### src/rtl/rom_load_sequencer.sv
// rom_load_sequencer
//
// Sits between hps_io and the game core. Forwards HPS ROM download bytes onto
// a registered dn_* write bus and tags each byte with one of four ROM regions.
// It counts accepted bytes and keeps the core in reset until a complete image
// has arrived. Once loaded, reset is held for RESET_HOLD more cycles and then
// released. A user reset request while running re-enters the hold period.
//
// Optional feature (macro DL_CHECKSUM_EN):
//   defined   - dl_sum accumulates the accepted bytes (mod 2^16), and a sum
//               that differs from EXP_SUM at download end is an error.
//   undefined - no summing logic; dl_sum is constant zero.
//
// Ports:
//   clk_sys        in   system clock
//   reset_n        in   asynchronous active-low reset
//   ioctl_download in   HPS download in progress
//   ioctl_wr       in   byte strobe, one cycle per byte
//   ioctl_addr     in   [24:0] byte address of ioctl_dout
//   ioctl_dout     in   [7:0] download byte
//   user_reset     in   OSD/button reset request (level)
//   dn_addr        out  [AW-1:0] registered write address to the core
//   dn_data        out  [7:0] registered write data to the core
//   dn_wr          out  one-cycle write strobe to the core
//   dn_region      out  [1:0] region index of the current dn_wr byte
//   core_reset     out  active-high core reset
//   load_done      out  a complete image is resident
//   load_err       out  last download short, oversize or bad checksum
//   dl_sum         out  [15:0] running checksum (zero without DL_CHECKSUM_EN)

module rom_load_sequencer #(
  parameter int          AW         = 17,
  parameter int          ROM_SIZE   = 65536,
  parameter int          REG1_BASE  = 'h4000,
  parameter int          REG2_BASE  = 'h8000,
  parameter int          REG3_BASE  = 'hC000,
  parameter int          RESET_HOLD = 16,
  parameter logic [15:0] EXP_SUM    = 16'h0000
) (
  input  logic          clk_sys,
  input  logic          reset_n,
  input  logic          ioctl_download,
  input  logic          ioctl_wr,
  input  logic [24:0]   ioctl_addr,
  input  logic [7:0]    ioctl_dout,
  input  logic          user_reset,
  output logic [AW-1:0] dn_addr,
  output logic [7:0]    dn_data,
  output logic          dn_wr,
  output logic [1:0]    dn_region,
  output logic          core_reset,
  output logic          load_done,
  output logic          load_err,
  output logic [15:0]   dl_sum
);

  localparam int              HW        = $clog2(RESET_HOLD + 1);
  localparam logic [HW-1:0]   HOLD_LOAD = HW'(RESET_HOLD);
  localparam logic [24:0]     ROM_END   = 25'(ROM_SIZE);
  localparam logic [74:0]     REG_BASES = {25'(REG3_BASE), 25'(REG2_BASE), 25'(REG1_BASE)};

  typedef enum logic [2:0] {
    S_INIT,
    S_LOAD,
    S_HOLD,
    S_RUN,
    S_ERR
  } state_t;

  state_t        state_reg;
  state_t        state_next;

  logic          dl_reg;
  logic [24:0]   count_reg;
  logic          ovf_reg;
  logic [HW-1:0] hold_reg;
  logic          core_reset_reg;
  logic          load_done_reg;
  logic          load_err_reg;
  logic [AW-1:0] dn_addr_reg;
  logic [7:0]    dn_data_reg;
  logic          dn_wr_reg;
  logic [1:0]    dn_region_reg;

  logic          dl_rise;
  logic          dl_fall;
  logic          in_load;
  logic          addr_ok;
  logic          accept;
  logic          reject;
  logic          sum_ok;
  logic          image_ok;
  logic [2:0]    at_or_above;
  logic [1:0]    region;

  // Edges are taken against the registered copy so that the rise cycle itself
  // already behaves as LOAD and can accept the first byte.
  assign dl_rise  = ioctl_download & ~dl_reg;
  assign dl_fall  = ~ioctl_download & dl_reg;
  assign in_load  = dl_rise | (state_reg == S_LOAD);
  assign addr_ok  = (ioctl_addr < ROM_END);
  assign accept   = ioctl_wr & in_load & addr_ok;
  assign reject   = ioctl_wr & in_load & ~addr_ok;
  assign image_ok = (count_reg == ROM_END) & ~ovf_reg & sum_ok;

  // Bases are strictly increasing, so the comparisons form a thermometer code
  // and the region index is simply the number of bases at or below the address.
  generate
    for (genvar gi = 0; gi < 3; gi++) begin : g_region
      assign at_or_above[gi] = (ioctl_addr >= REG_BASES[gi*25 +: 25]);
    end
  endgenerate

  assign region = {1'b0, at_or_above[0]} + {1'b0, at_or_above[1]} + {1'b0, at_or_above[2]};

  // State register
  always_ff @(posedge clk_sys or negedge reset_n) begin
    if (!reset_n) begin
      state_reg <= S_INIT;
    end else begin
      state_reg <= state_next;
    end
  end

  // Next-state logic. A download rise overrides everything else.
  always_comb begin
    state_next = state_reg;
    if (dl_rise) begin
      state_next = S_LOAD;
    end else begin
      case (state_reg)
        S_LOAD:  if (dl_fall) state_next = image_ok ? S_HOLD : S_ERR;
        S_HOLD:  if (!user_reset && (hold_reg == '0)) state_next = S_RUN;
        S_RUN:   if (user_reset) state_next = S_HOLD;
        default: state_next = state_reg;
      endcase
    end
  end

  // Download edge detector, byte accounting and status flags
  always_ff @(posedge clk_sys or negedge reset_n) begin
    if (!reset_n) begin
      dl_reg         <= 1'b0;
      count_reg      <= '0;
      ovf_reg        <= 1'b0;
      hold_reg       <= '0;
      core_reset_reg <= 1'b1;
      load_done_reg  <= 1'b0;
      load_err_reg   <= 1'b0;
    end else begin
      dl_reg <= ioctl_download;

      if (dl_rise) begin
        count_reg <= accept ? 25'd1 : 25'd0;
        ovf_reg   <= reject;
      end else begin
        if (accept && (count_reg != '1)) count_reg <= count_reg + 25'd1;
        if (reject) ovf_reg <= 1'b1;
      end

      // Reload on entry and on every cycle the user still holds reset, so the
      // hold period is always measured from the last reset request.
      if ((state_next == S_HOLD) && ((state_reg != S_HOLD) || user_reset)) begin
        hold_reg <= HOLD_LOAD;
      end else if ((state_reg == S_HOLD) && (hold_reg != '0)) begin
        hold_reg <= hold_reg - HW'(1);
      end

      core_reset_reg <= (state_next != S_RUN);

      if (dl_rise) begin
        load_done_reg <= 1'b0;
      end else if ((state_reg == S_HOLD) && (state_next == S_RUN)) begin
        load_done_reg <= 1'b1;
      end

      if (dl_rise) begin
        load_err_reg <= 1'b0;
      end else if ((state_reg == S_LOAD) && (state_next == S_ERR)) begin
        load_err_reg <= 1'b1;
      end
    end
  end

  // Registered write bus toward the core; address/data/region hold between strobes
  always_ff @(posedge clk_sys or negedge reset_n) begin
    if (!reset_n) begin
      dn_addr_reg   <= '0;
      dn_data_reg   <= '0;
      dn_wr_reg     <= 1'b0;
      dn_region_reg <= '0;
    end else begin
      dn_wr_reg <= accept;
      if (accept) begin
        dn_addr_reg   <= ioctl_addr[AW-1:0];
        dn_data_reg   <= ioctl_dout;
        dn_region_reg <= region;
      end
    end
  end

`ifdef DL_CHECKSUM_EN
  logic [15:0] sum_reg;

  always_ff @(posedge clk_sys or negedge reset_n) begin
    if (!reset_n) begin
      sum_reg <= '0;
    end else if (dl_rise) begin
      sum_reg <= accept ? {8'h00, ioctl_dout} : 16'h0000;
    end else if (accept) begin
      sum_reg <= sum_reg + {8'h00, ioctl_dout};
    end
  end

  assign sum_ok = (sum_reg == EXP_SUM);
  assign dl_sum = sum_reg;
`else
  // No summing: every image passes the checksum test and dl_sum reads zero.
  assign sum_ok = 1'b1;
  assign dl_sum = EXP_SUM & 16'h0000;
`endif

  assign dn_addr    = dn_addr_reg;
  assign dn_data    = dn_data_reg;
  assign dn_wr      = dn_wr_reg;
  assign dn_region  = dn_region_reg;
  assign core_reset = core_reset_reg;
  assign load_done  = load_done_reg;
  assign load_err   = load_err_reg;

endmodule

### config.mk
export PLATFORM = ihp-sg13g2
export DESIGN_NAME = rom_load_sequencer
export DESIGN_NICKNAME = d
export VERILOG_FILES = /design/src/rtl/rom_load_sequencer.sv
export SDC_FILE = /design/constraint.sdc
export NUM_CORES = 1
export LEC_CHECK = 0
export BUFFER_PORTS_ARGS = -buffer_cell sg13g2_buf_4
export CAP_MARGIN = 25
export CELL_PAD_IN_SITES_DETAIL_PLACEMENT = 1
export CELL_PAD_IN_SITES_GLOBAL_PLACEMENT = 1
export CORE_ASPECT_RATIO = 0.7
export CORE_MARGIN = 22
export CORE_UTILIZATION = 40
export DETAILED_ROUTE_END_ITERATION = 8
export PLACE_DENSITY_LB_ADDON = 0.1
export SYNTH_ARGS = -nofsm -noshare
export SYNTH_HDL_FRONTEND = slang
export SYNTH_SLANG_ARGS = --single-unit
### constraint.sdc
create_clock -name clk_sys -period 1.62 [get_ports clk_sys]
set_input_delay 0.081 -clock clk_sys [delete_from_list [all_inputs] [get_ports clk_sys]]
set_output_delay 0.081 -clock clk_sys [all_outputs]
set_load 0.05 [all_outputs]
==> flow_summary.yaml, run 1 <==
placement:
  io_buffers: 68
  placed_area_um2: 7090
  hpwlAfterDp_um: 10300
  dp_cells: 414
  globalplace.congestion: 0.555
detailed_routing:
  via_per_inst: 5.77
  wirelength_um: 13600
  drcViolationCount: 0
  via_count: 2718
  drtAntennaViolNets: 0
  wl_per_cell_um: 28.9
  drt_iter0_markers: 112
  dr.pass1.iters: 4
die:
  die-width_um: 190
  row_count: 26
  initial_utilization_pct: 41.8
  nWellTaps: 0
  fp.dieH_um: 146
  die-area_um2: 27900
  core-area_um2: 14300
  ioPinCount: 85
sta:
  drv_fanout: 1
  period_share_pct: 92.3
  skew_ps: 4.23
  min_period_ps: 1490
  slew_headroom_pct: 87.3
  fmax_mhz: 669
  rsz0062_at_grt: "no"
  slew_viol_final: 0
  fin_tns_setup_ps: 0
  worstMarginPinSlew_ps: 319
  hold_viol: 0
  setup_viol: 0
run:
  drv_cap: 0
power_and_ir_drop:
  p_per_area_nw_per_um2: 557
  seq_power_share_pct: 48.4
  internal_power_w: 0.00386
  peakVddDrop_mv: 8.57
  leakage_nw: 399
  comb_power_share_pct: 6.2
  power.net_switching_w: 0.000785
  p_clk_share_pct: 45.4
  swShare_pct: 16.9
setup_path:
  r2r_slack_ps: 210
  crit_top_cell: "buf_1"
  rr_endpoint: "count_reg[22]$_DFFE_PN0P_"
  arrival_ps: 1670
  crit_slowest_cell: "dlygate4sd3_1"
  max_stage_delay_ps: 360
  cp_cell_sequence: "dlygate4sd3_1, buf_4, nor2b_1, a22oi_1, buf_1, nor3_2, buf_1, nand4_1, mux2_1"
  crit_type: "input port to register"
  cp_top_family: "buffers and inverters"
  start_kind: "input port"
  worstPathMaxFanout: 7
  reg2regPathDepth: 5
  required_ps: 1790
  setup.worst_path.end_class: "register"
  path_buf_inv: 4
  startpoint: "ioctl_download"
  r2r-start: "count_reg[0]$_DFFE_PN0P_"
min_path:
  hold_depth: 5
  hold_end: "ovf_reg$_DFFE_PN0P_"
  hold_start: "ioctl_addr[19]"
  hp-class: "input port to register"
global_routing:
  grt_pass1_vias: 3167
  grt_max_degree: 17
  grt_use_total_pct: 6.79
  grt_pass1_wl_um: 21300
  overflow: 0
  antenna_found_initial: 0
clock_network:
  insertion_delay_ps: 290
  cts_resized: 0
  htreeDepth: 4
  cts_buffers: 17
  clockBufferDepth: 2
  tritoncts: "done"
  path_clk_slew_ps: 30
  clock-sinks: 66
  cts-root-buf: "buf_8"
finish:
  seq_area_um2: 3230
  antenna_cells: 0
  drive_gt1_share_pct: 20.0
  fillCellCount: 889
  largest_register_ffs: 25
  stdcell_area_um2: 8340
  fin_nets: 497
  layoutNonFillerInstCount: 471
  area_growth_syn_to_layout_pct: 39.1
  multiInputGateArea_um2: 2400
synthesis:
  synth_ff_type: "dfrbpq_1"
  yosysMostFrequentCell: "dfrbpq_1"
  synth.area.top_cells: "dfrbpq_1 54%, mux2_1 12%, nor2_1 3.4%"
  seq_area_frac_synth_pct: 53.9
  synth_warnings: 1
  ys_seq_elements: 66
  syn_inst: 329
  synth_cell_types: 30
  yosysTopAreaCell: "dfrbpq_1"
  synth_area_um2: 6000
  synth_common_cells: "66 x dfrbpq_1, 40 x mux2_1, 28 x nor2_1"
  synth_top_cell_area_share_pct: 53.9
  avgSynthCellArea_um2: 18.2
run_status:
  status: "finished with violations"
  violations: "fanout limit"
[area by class of cell]
| class | count | share of cell area (%) |
|---|---|---|
| clock buffer | 17 | 8.98 |
| clock inverter | 14 | 0.913 |
| inverter | 18 | 1.17 |
| multi-input combinational | 213 | 28.8 |
| sequential | 66 | 38.8 |
| tie | 16 | 1.39 |
| timing repair buffer | 127 | 20.0 |
[kinds of logic (layout without fill, tap and decap cells)]
family                 after synthesis  after routing  synth area share, %
and+or+nand+nor                    133            133                 21.2
DFF                                 66             66                 53.9
AOI/OAI and AO/OA                   40             40                 6.78
muxes                               40             40                 12.1
buffers and inverters               49            176                 5.90
other                                1             16                0.121
[power by group through the flow]
stage	Combinational (W)	Clock [W]	Sequential, W
5_1_grt	0.000311	0.00221	0.00225
2_1_floorplan	0.0000955	0	0.00230
6_report	0.000289	0.00211	0.00225
4_1_cts	0.000288	0.00215	0.00225
3_3_place_gp	0.000243	0	0.00227
3_5_place_dp	0.000247	0	0.00227
[repair_timing]
| item | CTS | global route |
|---|---|---|
| endpoints found under the hold margin | 30 | 0 |
| setup buffers | 0 | 0 |
| hold buffers | 26 | 0 |
[how the worst max path moves through the flow]
stage | cells after the start | slack (ps) | end
after floorplan | 6 | 300 | count_reg[22]$_DFFE_PN0P_
after global placement | 5 | 220 | count_reg[22]$_DFFE_PN0P_
after detailed placement | 5 | 200 | count_reg[22]$_DFFE_PN0P_
after CTS | 7 | 100 | dn_addr[3]$_DFFE_PN0P_
after global routing | 7 | 6 | dn_addr[8]$_DFFE_PN0P_
final | 9 | 130 | count_reg[21]$_DFFE_PN0P_
[through the flow]
stage                     utilization (%)  hold WS [ps]  worst slack [ps]  power, W
final                                58.2           183               125   0.00465
after global routing                 58.2           205              5.91   0.00477
after CTS                            58.2           188               103   0.00468
after detailed placement             49.5           187               196   0.00251
after global placement               49.5           184               215   0.00251
after floorplan                         -           113               304   0.00239
[placed cells by master (no fill, tap or decap), types with 7 or more instances in the layout]
master / count
a21o_1: 7
a21oi_1: 14
and2_1: 8
buf_1: 30
buf_16: 16
buf_4: 70
dfrbpq_1: 66
dlygate4sd3_1: 26
inv_1: 32
mux2_1: 40
nand2_1: 14
nand2b_1: 7
nand3_1: 11
nand4_1: 10
nor2_1: 28
nor2b_1: 16
nor3_1: 8
nor4_1: 9
o21ai_1: 13
tielo: 16
[tightest hold or removal path, delay by kind of cell]
| family | cells | cell delay (ps) |
|---|---|---|
| buffers and inverters | 1 | 60 |
| and+or+nand+nor | 3 | 220 |
| AOI/OAI and AO/OA | 1 | 50 |
[metal layers]
layer	global-route usage [%]	routed length [um]	share of wire [%]
Metal3	11.0	6140	45
Metal5	0	0	0
Metal4	0.0323	116	0.85
Metal2	16.8	7340	54
(Power assumes the default switching activity.)
==> run 2: changes to the inputs <==
Settings changed: REMOVE_ABC_BUFFERS from default to 1.
==> run 2 against run 1 <==
- the flow still finishes with violations (fanout limit)
- routed wire length rose by 0.24%
- sequential share of layout area down 0.093 points
- maximum frequency is 1.4% lower
- final cell count rose by 0.42%
- flip-flop and latch count unchanged
- worst setup slack lost 22 ps
- core utilization up 0.14 points
- first-iteration DRC count increased by 22%
- global-route usage barely moved
- largest cell class unchanged
- hold slack better by 17 ps
- power up 0.22%
- largest power group unchanged
- clock skew fell by 0.83 ps
==> flow_summary.yaml, run 2 (synthesis gave the netlist of run 1 again) <==
run_status:
  status: "finished with violations"
  violations: "fanout limit"
sta:
  fmax_mhz: 660
  setup_viol: 0
  rsz0062_at_grt: "no"
  period_share_pct: 93.6
  slew_viol_final: 0
  hold_viol: 0
  worstMarginPinSlew_ps: 389
  min_period_ps: 1520
  fin_tns_setup_ps: 0
  drv_fanout: 1
  slew_headroom_pct: 84.5
  skew_ps: 3.40
clock_network:
  insertion_delay_ps: 290
  cts-root-buf: "buf_8"
  htreeDepth: 4
  clockBufferDepth: 2
  cts_buffers: 17
  path_clk_slew_ps: 30
  cts_resized: 0
  tritoncts: "done"
  clock-sinks: 66
detailed_routing:
  drt_iter0_markers: 137
  via_per_inst: 5.67
  wl_metal2_um: 7600
  drcViolationCount: 0
  wl_metal3_um: 5990
  wirelength_um: 13600
  wl_metal4_um: 32
  via_count: 2681
  dr.pass1.iters: 4
  drtAntennaViolNets: 0
  wl_per_cell_um: 28.8
global_routing:
  grt_max_degree: 17
  grt_pass1_wl_um: 21000
  grt_pass1_vias: 3096
  overflow: 0
  antenna_found_initial: 0
  grt_use_total_pct: 6.81
setup_path:
  start_kind: "input port"
  worstPathMaxFanout: 8
  arrival_ps: 1690
  setup.worst_path.end_class: "register"
  required_ps: 1790
  crit_type: "input port to register"
  reg2regPathDepth: 6
min_path:
  hp-class: "input port to register"
  hold_depth: 5
power_and_ir_drop:
  p_per_area_nw_per_um2: 557
  total_power_w: 0.00466
  leakage_nw: 402
  peakVddDrop_mv: 37.6
finish:
  largest_register_ffs: 25
  area_growth_syn_to_layout_pct: 39.5
  drive_gt1_share_pct: 19.9
  fillCellCount: 872
  final_common_cell: "buf_4"
  antenna_cells: 0
  final_cell_mix: "71 x buf_4, 66 x dfrbpq_1, 40 x mux2_1"
  fin_util_pct: 58.3
  fin_nets: 499
placement:
  hpwlAfterDp_um: 9970
  io_buffers: 68
  globalplace.congestion: 0.552
die:
  core-area_um2: 14300
  nWellTaps: 0
  die-width_um: 190
  ioPinCount: 85
  die-area_um2: 27900
  initial_utilization_pct: 41.8
  row_count: 26
  fp.dieH_um: 146
run:
  drv_cap: 0
[run 2: power breakdown]
group	switching, W	total [W]	internal [W]
logic	0.000159	0.000288	0.000128
clock network	0.000619	0.00212	0.00150
registers	0.0000156	0.00225	0.00223
total	0.000794	0.00466	0.00386
[run 2: final timing paths]
path / from / end / slack (ps)
worst max-delay path: ioctl_download / count_reg[21]$_DFFE_PN0P_ / 100
worst min-delay path: ioctl_addr[19] / ovf_reg$_DFFE_PN0P_ / 200
worst max register to register: count_reg[0]$_DFFE_PN0P_ / count_reg[21]$_DFFE_PN0P_ / 120
worst min register to register: dn_addr[16]$_DFFE_PN0P_ / dn_addr[16]$_DFFE_PN0P_ / 280
max in group asynchronous: reset_n / count_reg[18]$_DFFE_PN0P_ / 700
min in group asynchronous: reset_n / dn_data[5]$_DFFE_PN0P_ / 380
[run 2: cell type report]
cell class	count	area (um^2)	area share, %
Tie cell	16	116	1.39
Sequential cell	66	3230	38.7
Multi-Input combinational cell	213	2400	28.7
Clock buffer	17	749	8.96
Inverter	18	98.0	1.17
Timing Repair Buffer	129	1690	20.2
Clock inverter	14	76.2	0.911
[run 2: what timing repair did]
item / 4_1_cts / 5_1_grt
hold buffers: 26 / 0
endpoints found under the hold margin: 31 / 0
setup buffers: 0 / 2
endpoints found under the setup margin: 0 / 7
[run 2: worst max-delay path: stages]
cell	delay, ps
dlygate4sd3_1	370
buf_4	100
nor2b_1	210
a22oi_1	120
buf_4	110
nor3_2	150
buf_1	220
nand4_1	160
mux2_1	160
[run 2: stage by stage]
stage	std cells	worst slack, ps	hold WS [ps]	area [um^2]
4_1_cts	471	96.3	189	8330
6_report	473	104	200	8360
3_5_place_dp	414	124	185	7080
2_1_floorplan	313	-1070	113	5850
5_1_grt	473	20.3	224	8360
3_3_place_gp	414	181	183	7080
[run 2: metal layers]
layer / track usage (%) / part of all wire, %
Metal3: 11.0 / 44
Metal4: 0 / 0.23
Metal5: 0 / 0
Metal2: 16.9 / 56
==> run 3: changes to the inputs <==
Settings changed: CORE_ASPECT_RATIO 0.7 to 0.9.
Clock period 1.62 ns to 1.41 ns, I/O delays scaled along.
==> run 3 against run 2 <==
- clock skew grew 3.4 ps
- largest power group unchanged
- the flow still finishes with violations (fanout limit)
- sequential share of layout area grew 0.89 points
- flip-flop and latch count is the same
- worst setup slack lost 39 ps
- critical path type is now register to register
- power shrank 6.5%
- critical path depth shrank 4
==> flow_summary.yaml, run 3 (synthesis gave the netlist of run 1 again) <==
setup_path:
  arrival_ps: 1560
  r2r_slack_ps: 60
  setup.worst_path.end_class: "register"
  worstPathMaxFanout: 7
  reg2regPathDepth: 5
  crit_type: "register to register"
  required_ps: 1620
  start_kind: "register"
detailed_routing:
  via_count: 2752
  drt_iter0_markers: 138
  drcViolationCount: 0
  wirelength_um: 13400
  drtAntennaViolNets: 0
  via_per_inst: 5.63
  dr.pass1.iters: 4
  wl_per_cell_um: 27.5
power_and_ir_drop:
  p_per_area_nw_per_um2: 533
  total_power_w: 0.00435
  leakage_nw: 417
  peakVddDrop_mv: 14.6
sta:
  hold_viol: 0
  skew_ps: 6.83
  slew_headroom_pct: 87.3
  fmax_mhz: 743
  min_period_ps: 1350
  slew_viol_final: 0
  drv_fanout: 1
  worstMarginPinSlew_ps: 319
  period_share_pct: 95.4
  rsz0062_at_grt: "yes"
  setup_viol: 0
min_path:
  hold_depth: 5
  hp-class: "input port to register"
run_status:
  status: "finished with violations"
  violations: "fanout limit"
clock_network:
  clock-sinks: 66
  clockBufferDepth: 2
  tritoncts: "done"
  cts_buffers: 17
  cts-root-buf: "buf_4"
  insertion_delay_ps: 330
  path_clk_slew_ps: 40
  htreeDepth: 4
finish:
  final_common_cell: "buf_4"
  final_cell_mix: "69 x buf_4, 66 x dfrbpq_1, 40 x mux2_1"
  drive_gt1_share_pct: 21.7
  antenna_cells: 0
  stdcell_area_um2: 8170
  area_growth_syn_to_layout_pct: 36.3
  largest_register_ffs: 25
  fin_nets: 515
run:
  drv_cap: 0
die:
  ioPinCount: 85
  nWellTaps: 0
  core-area_um2: 14600
  initial_utilization_pct: 41.1
  row_count: 30
  die-area_um2: 27700
  fp.dieH_um: 160
  die-width_um: 173
global_routing:
  grt_use_total_pct: 6.85
  overflow: 0
  grt_pass1_vias: 3085
  grt_max_degree: 17
  antenna_found_initial: 0
  grt_pass1_wl_um: 21300
placement:
  io_buffers: 68
  hpwlAfterDp_um: 10200
  globalplace.congestion: 0.533
  placed_area_um2: 7210
run 3: worst paths after layout:
| kind | start | endpoint |
|---|---|---|
| worst max-delay path | count_reg[2]$_DFFE_PN0P_ | count_reg[18]$_DFFE_PN0P_ |
| min in group asynchronous | reset_n | dn_addr[1]$_DFFE_PN0P_ |
| worst min-delay path | ioctl_addr[19] | ovf_reg$_DFFE_PN0P_ |
| max in group asynchronous | reset_n | load_err$_DFFE_PN0P_ |
| worst min register to register | dn_addr[16]$_DFFE_PN0P_ | dn_addr[16]$_DFFE_PN0P_ |
| worst max register to register | count_reg[2]$_DFFE_PN0P_ | count_reg[18]$_DFFE_PN0P_ |
run 3: what timing repair did:
action / 4_1_cts / 5_1_grt
resized for setup: 1 / 2
hold endpoints to repair: 31 / 0
cloned: 0 / 0
pin swaps: 0 / 5
hold buffers: 26 / 0
endpoints found under the setup margin: 3 / 20
setup buffers: 0 / 6
run 3: metrics by stage:
stage	util, %	cells	TNS, ps	hold WS (ps)	setup WS (ps)
final	56.0	489	0	120	64.7
after global routing	56.0	489	-9.02	122	-6.44
after CTS	55.6	483	0	109	43.7
after detailed placement	49.4	426	-36.6	175	-24.4
after global placement	49.4	426	0	174	35.7
after floorplan	-	313	-51510	103	-1280
run 3: routing by layer:
layer   wire (um)  track usage, %  vias up
Metal1          -               -     1478
Metal2       7630            17.5     1268
Metal3       5780            10.8        6
Metal4         40               0        0
Metal5          0               0        -
run 3: final cells by class:
class | instances | area, um^2
fillers | 932 | 6410
flip-flops and latches | 66 | 3230
multi-input cells | 213 | 2430
repair buffers | 145 | 1830
clock buffers | 17 | 392
tie cells | 16 | 116
inverters | 18 | 98.0
clock inverters | 14 | 76.2
run 3: worst max-delay path, cell delays in order (launching register included):
cell and delay (ps):
dfrbpq_1 200, nand3_1 110, or4_1 290, or3_2 260
nor3_1 170, mux2_1 200
run 3: power by group:
group	internal, W	switching, W
clock network	0.000884	0.000554
registers	0.00256	0.0000149
logic	0.000151	0.000189
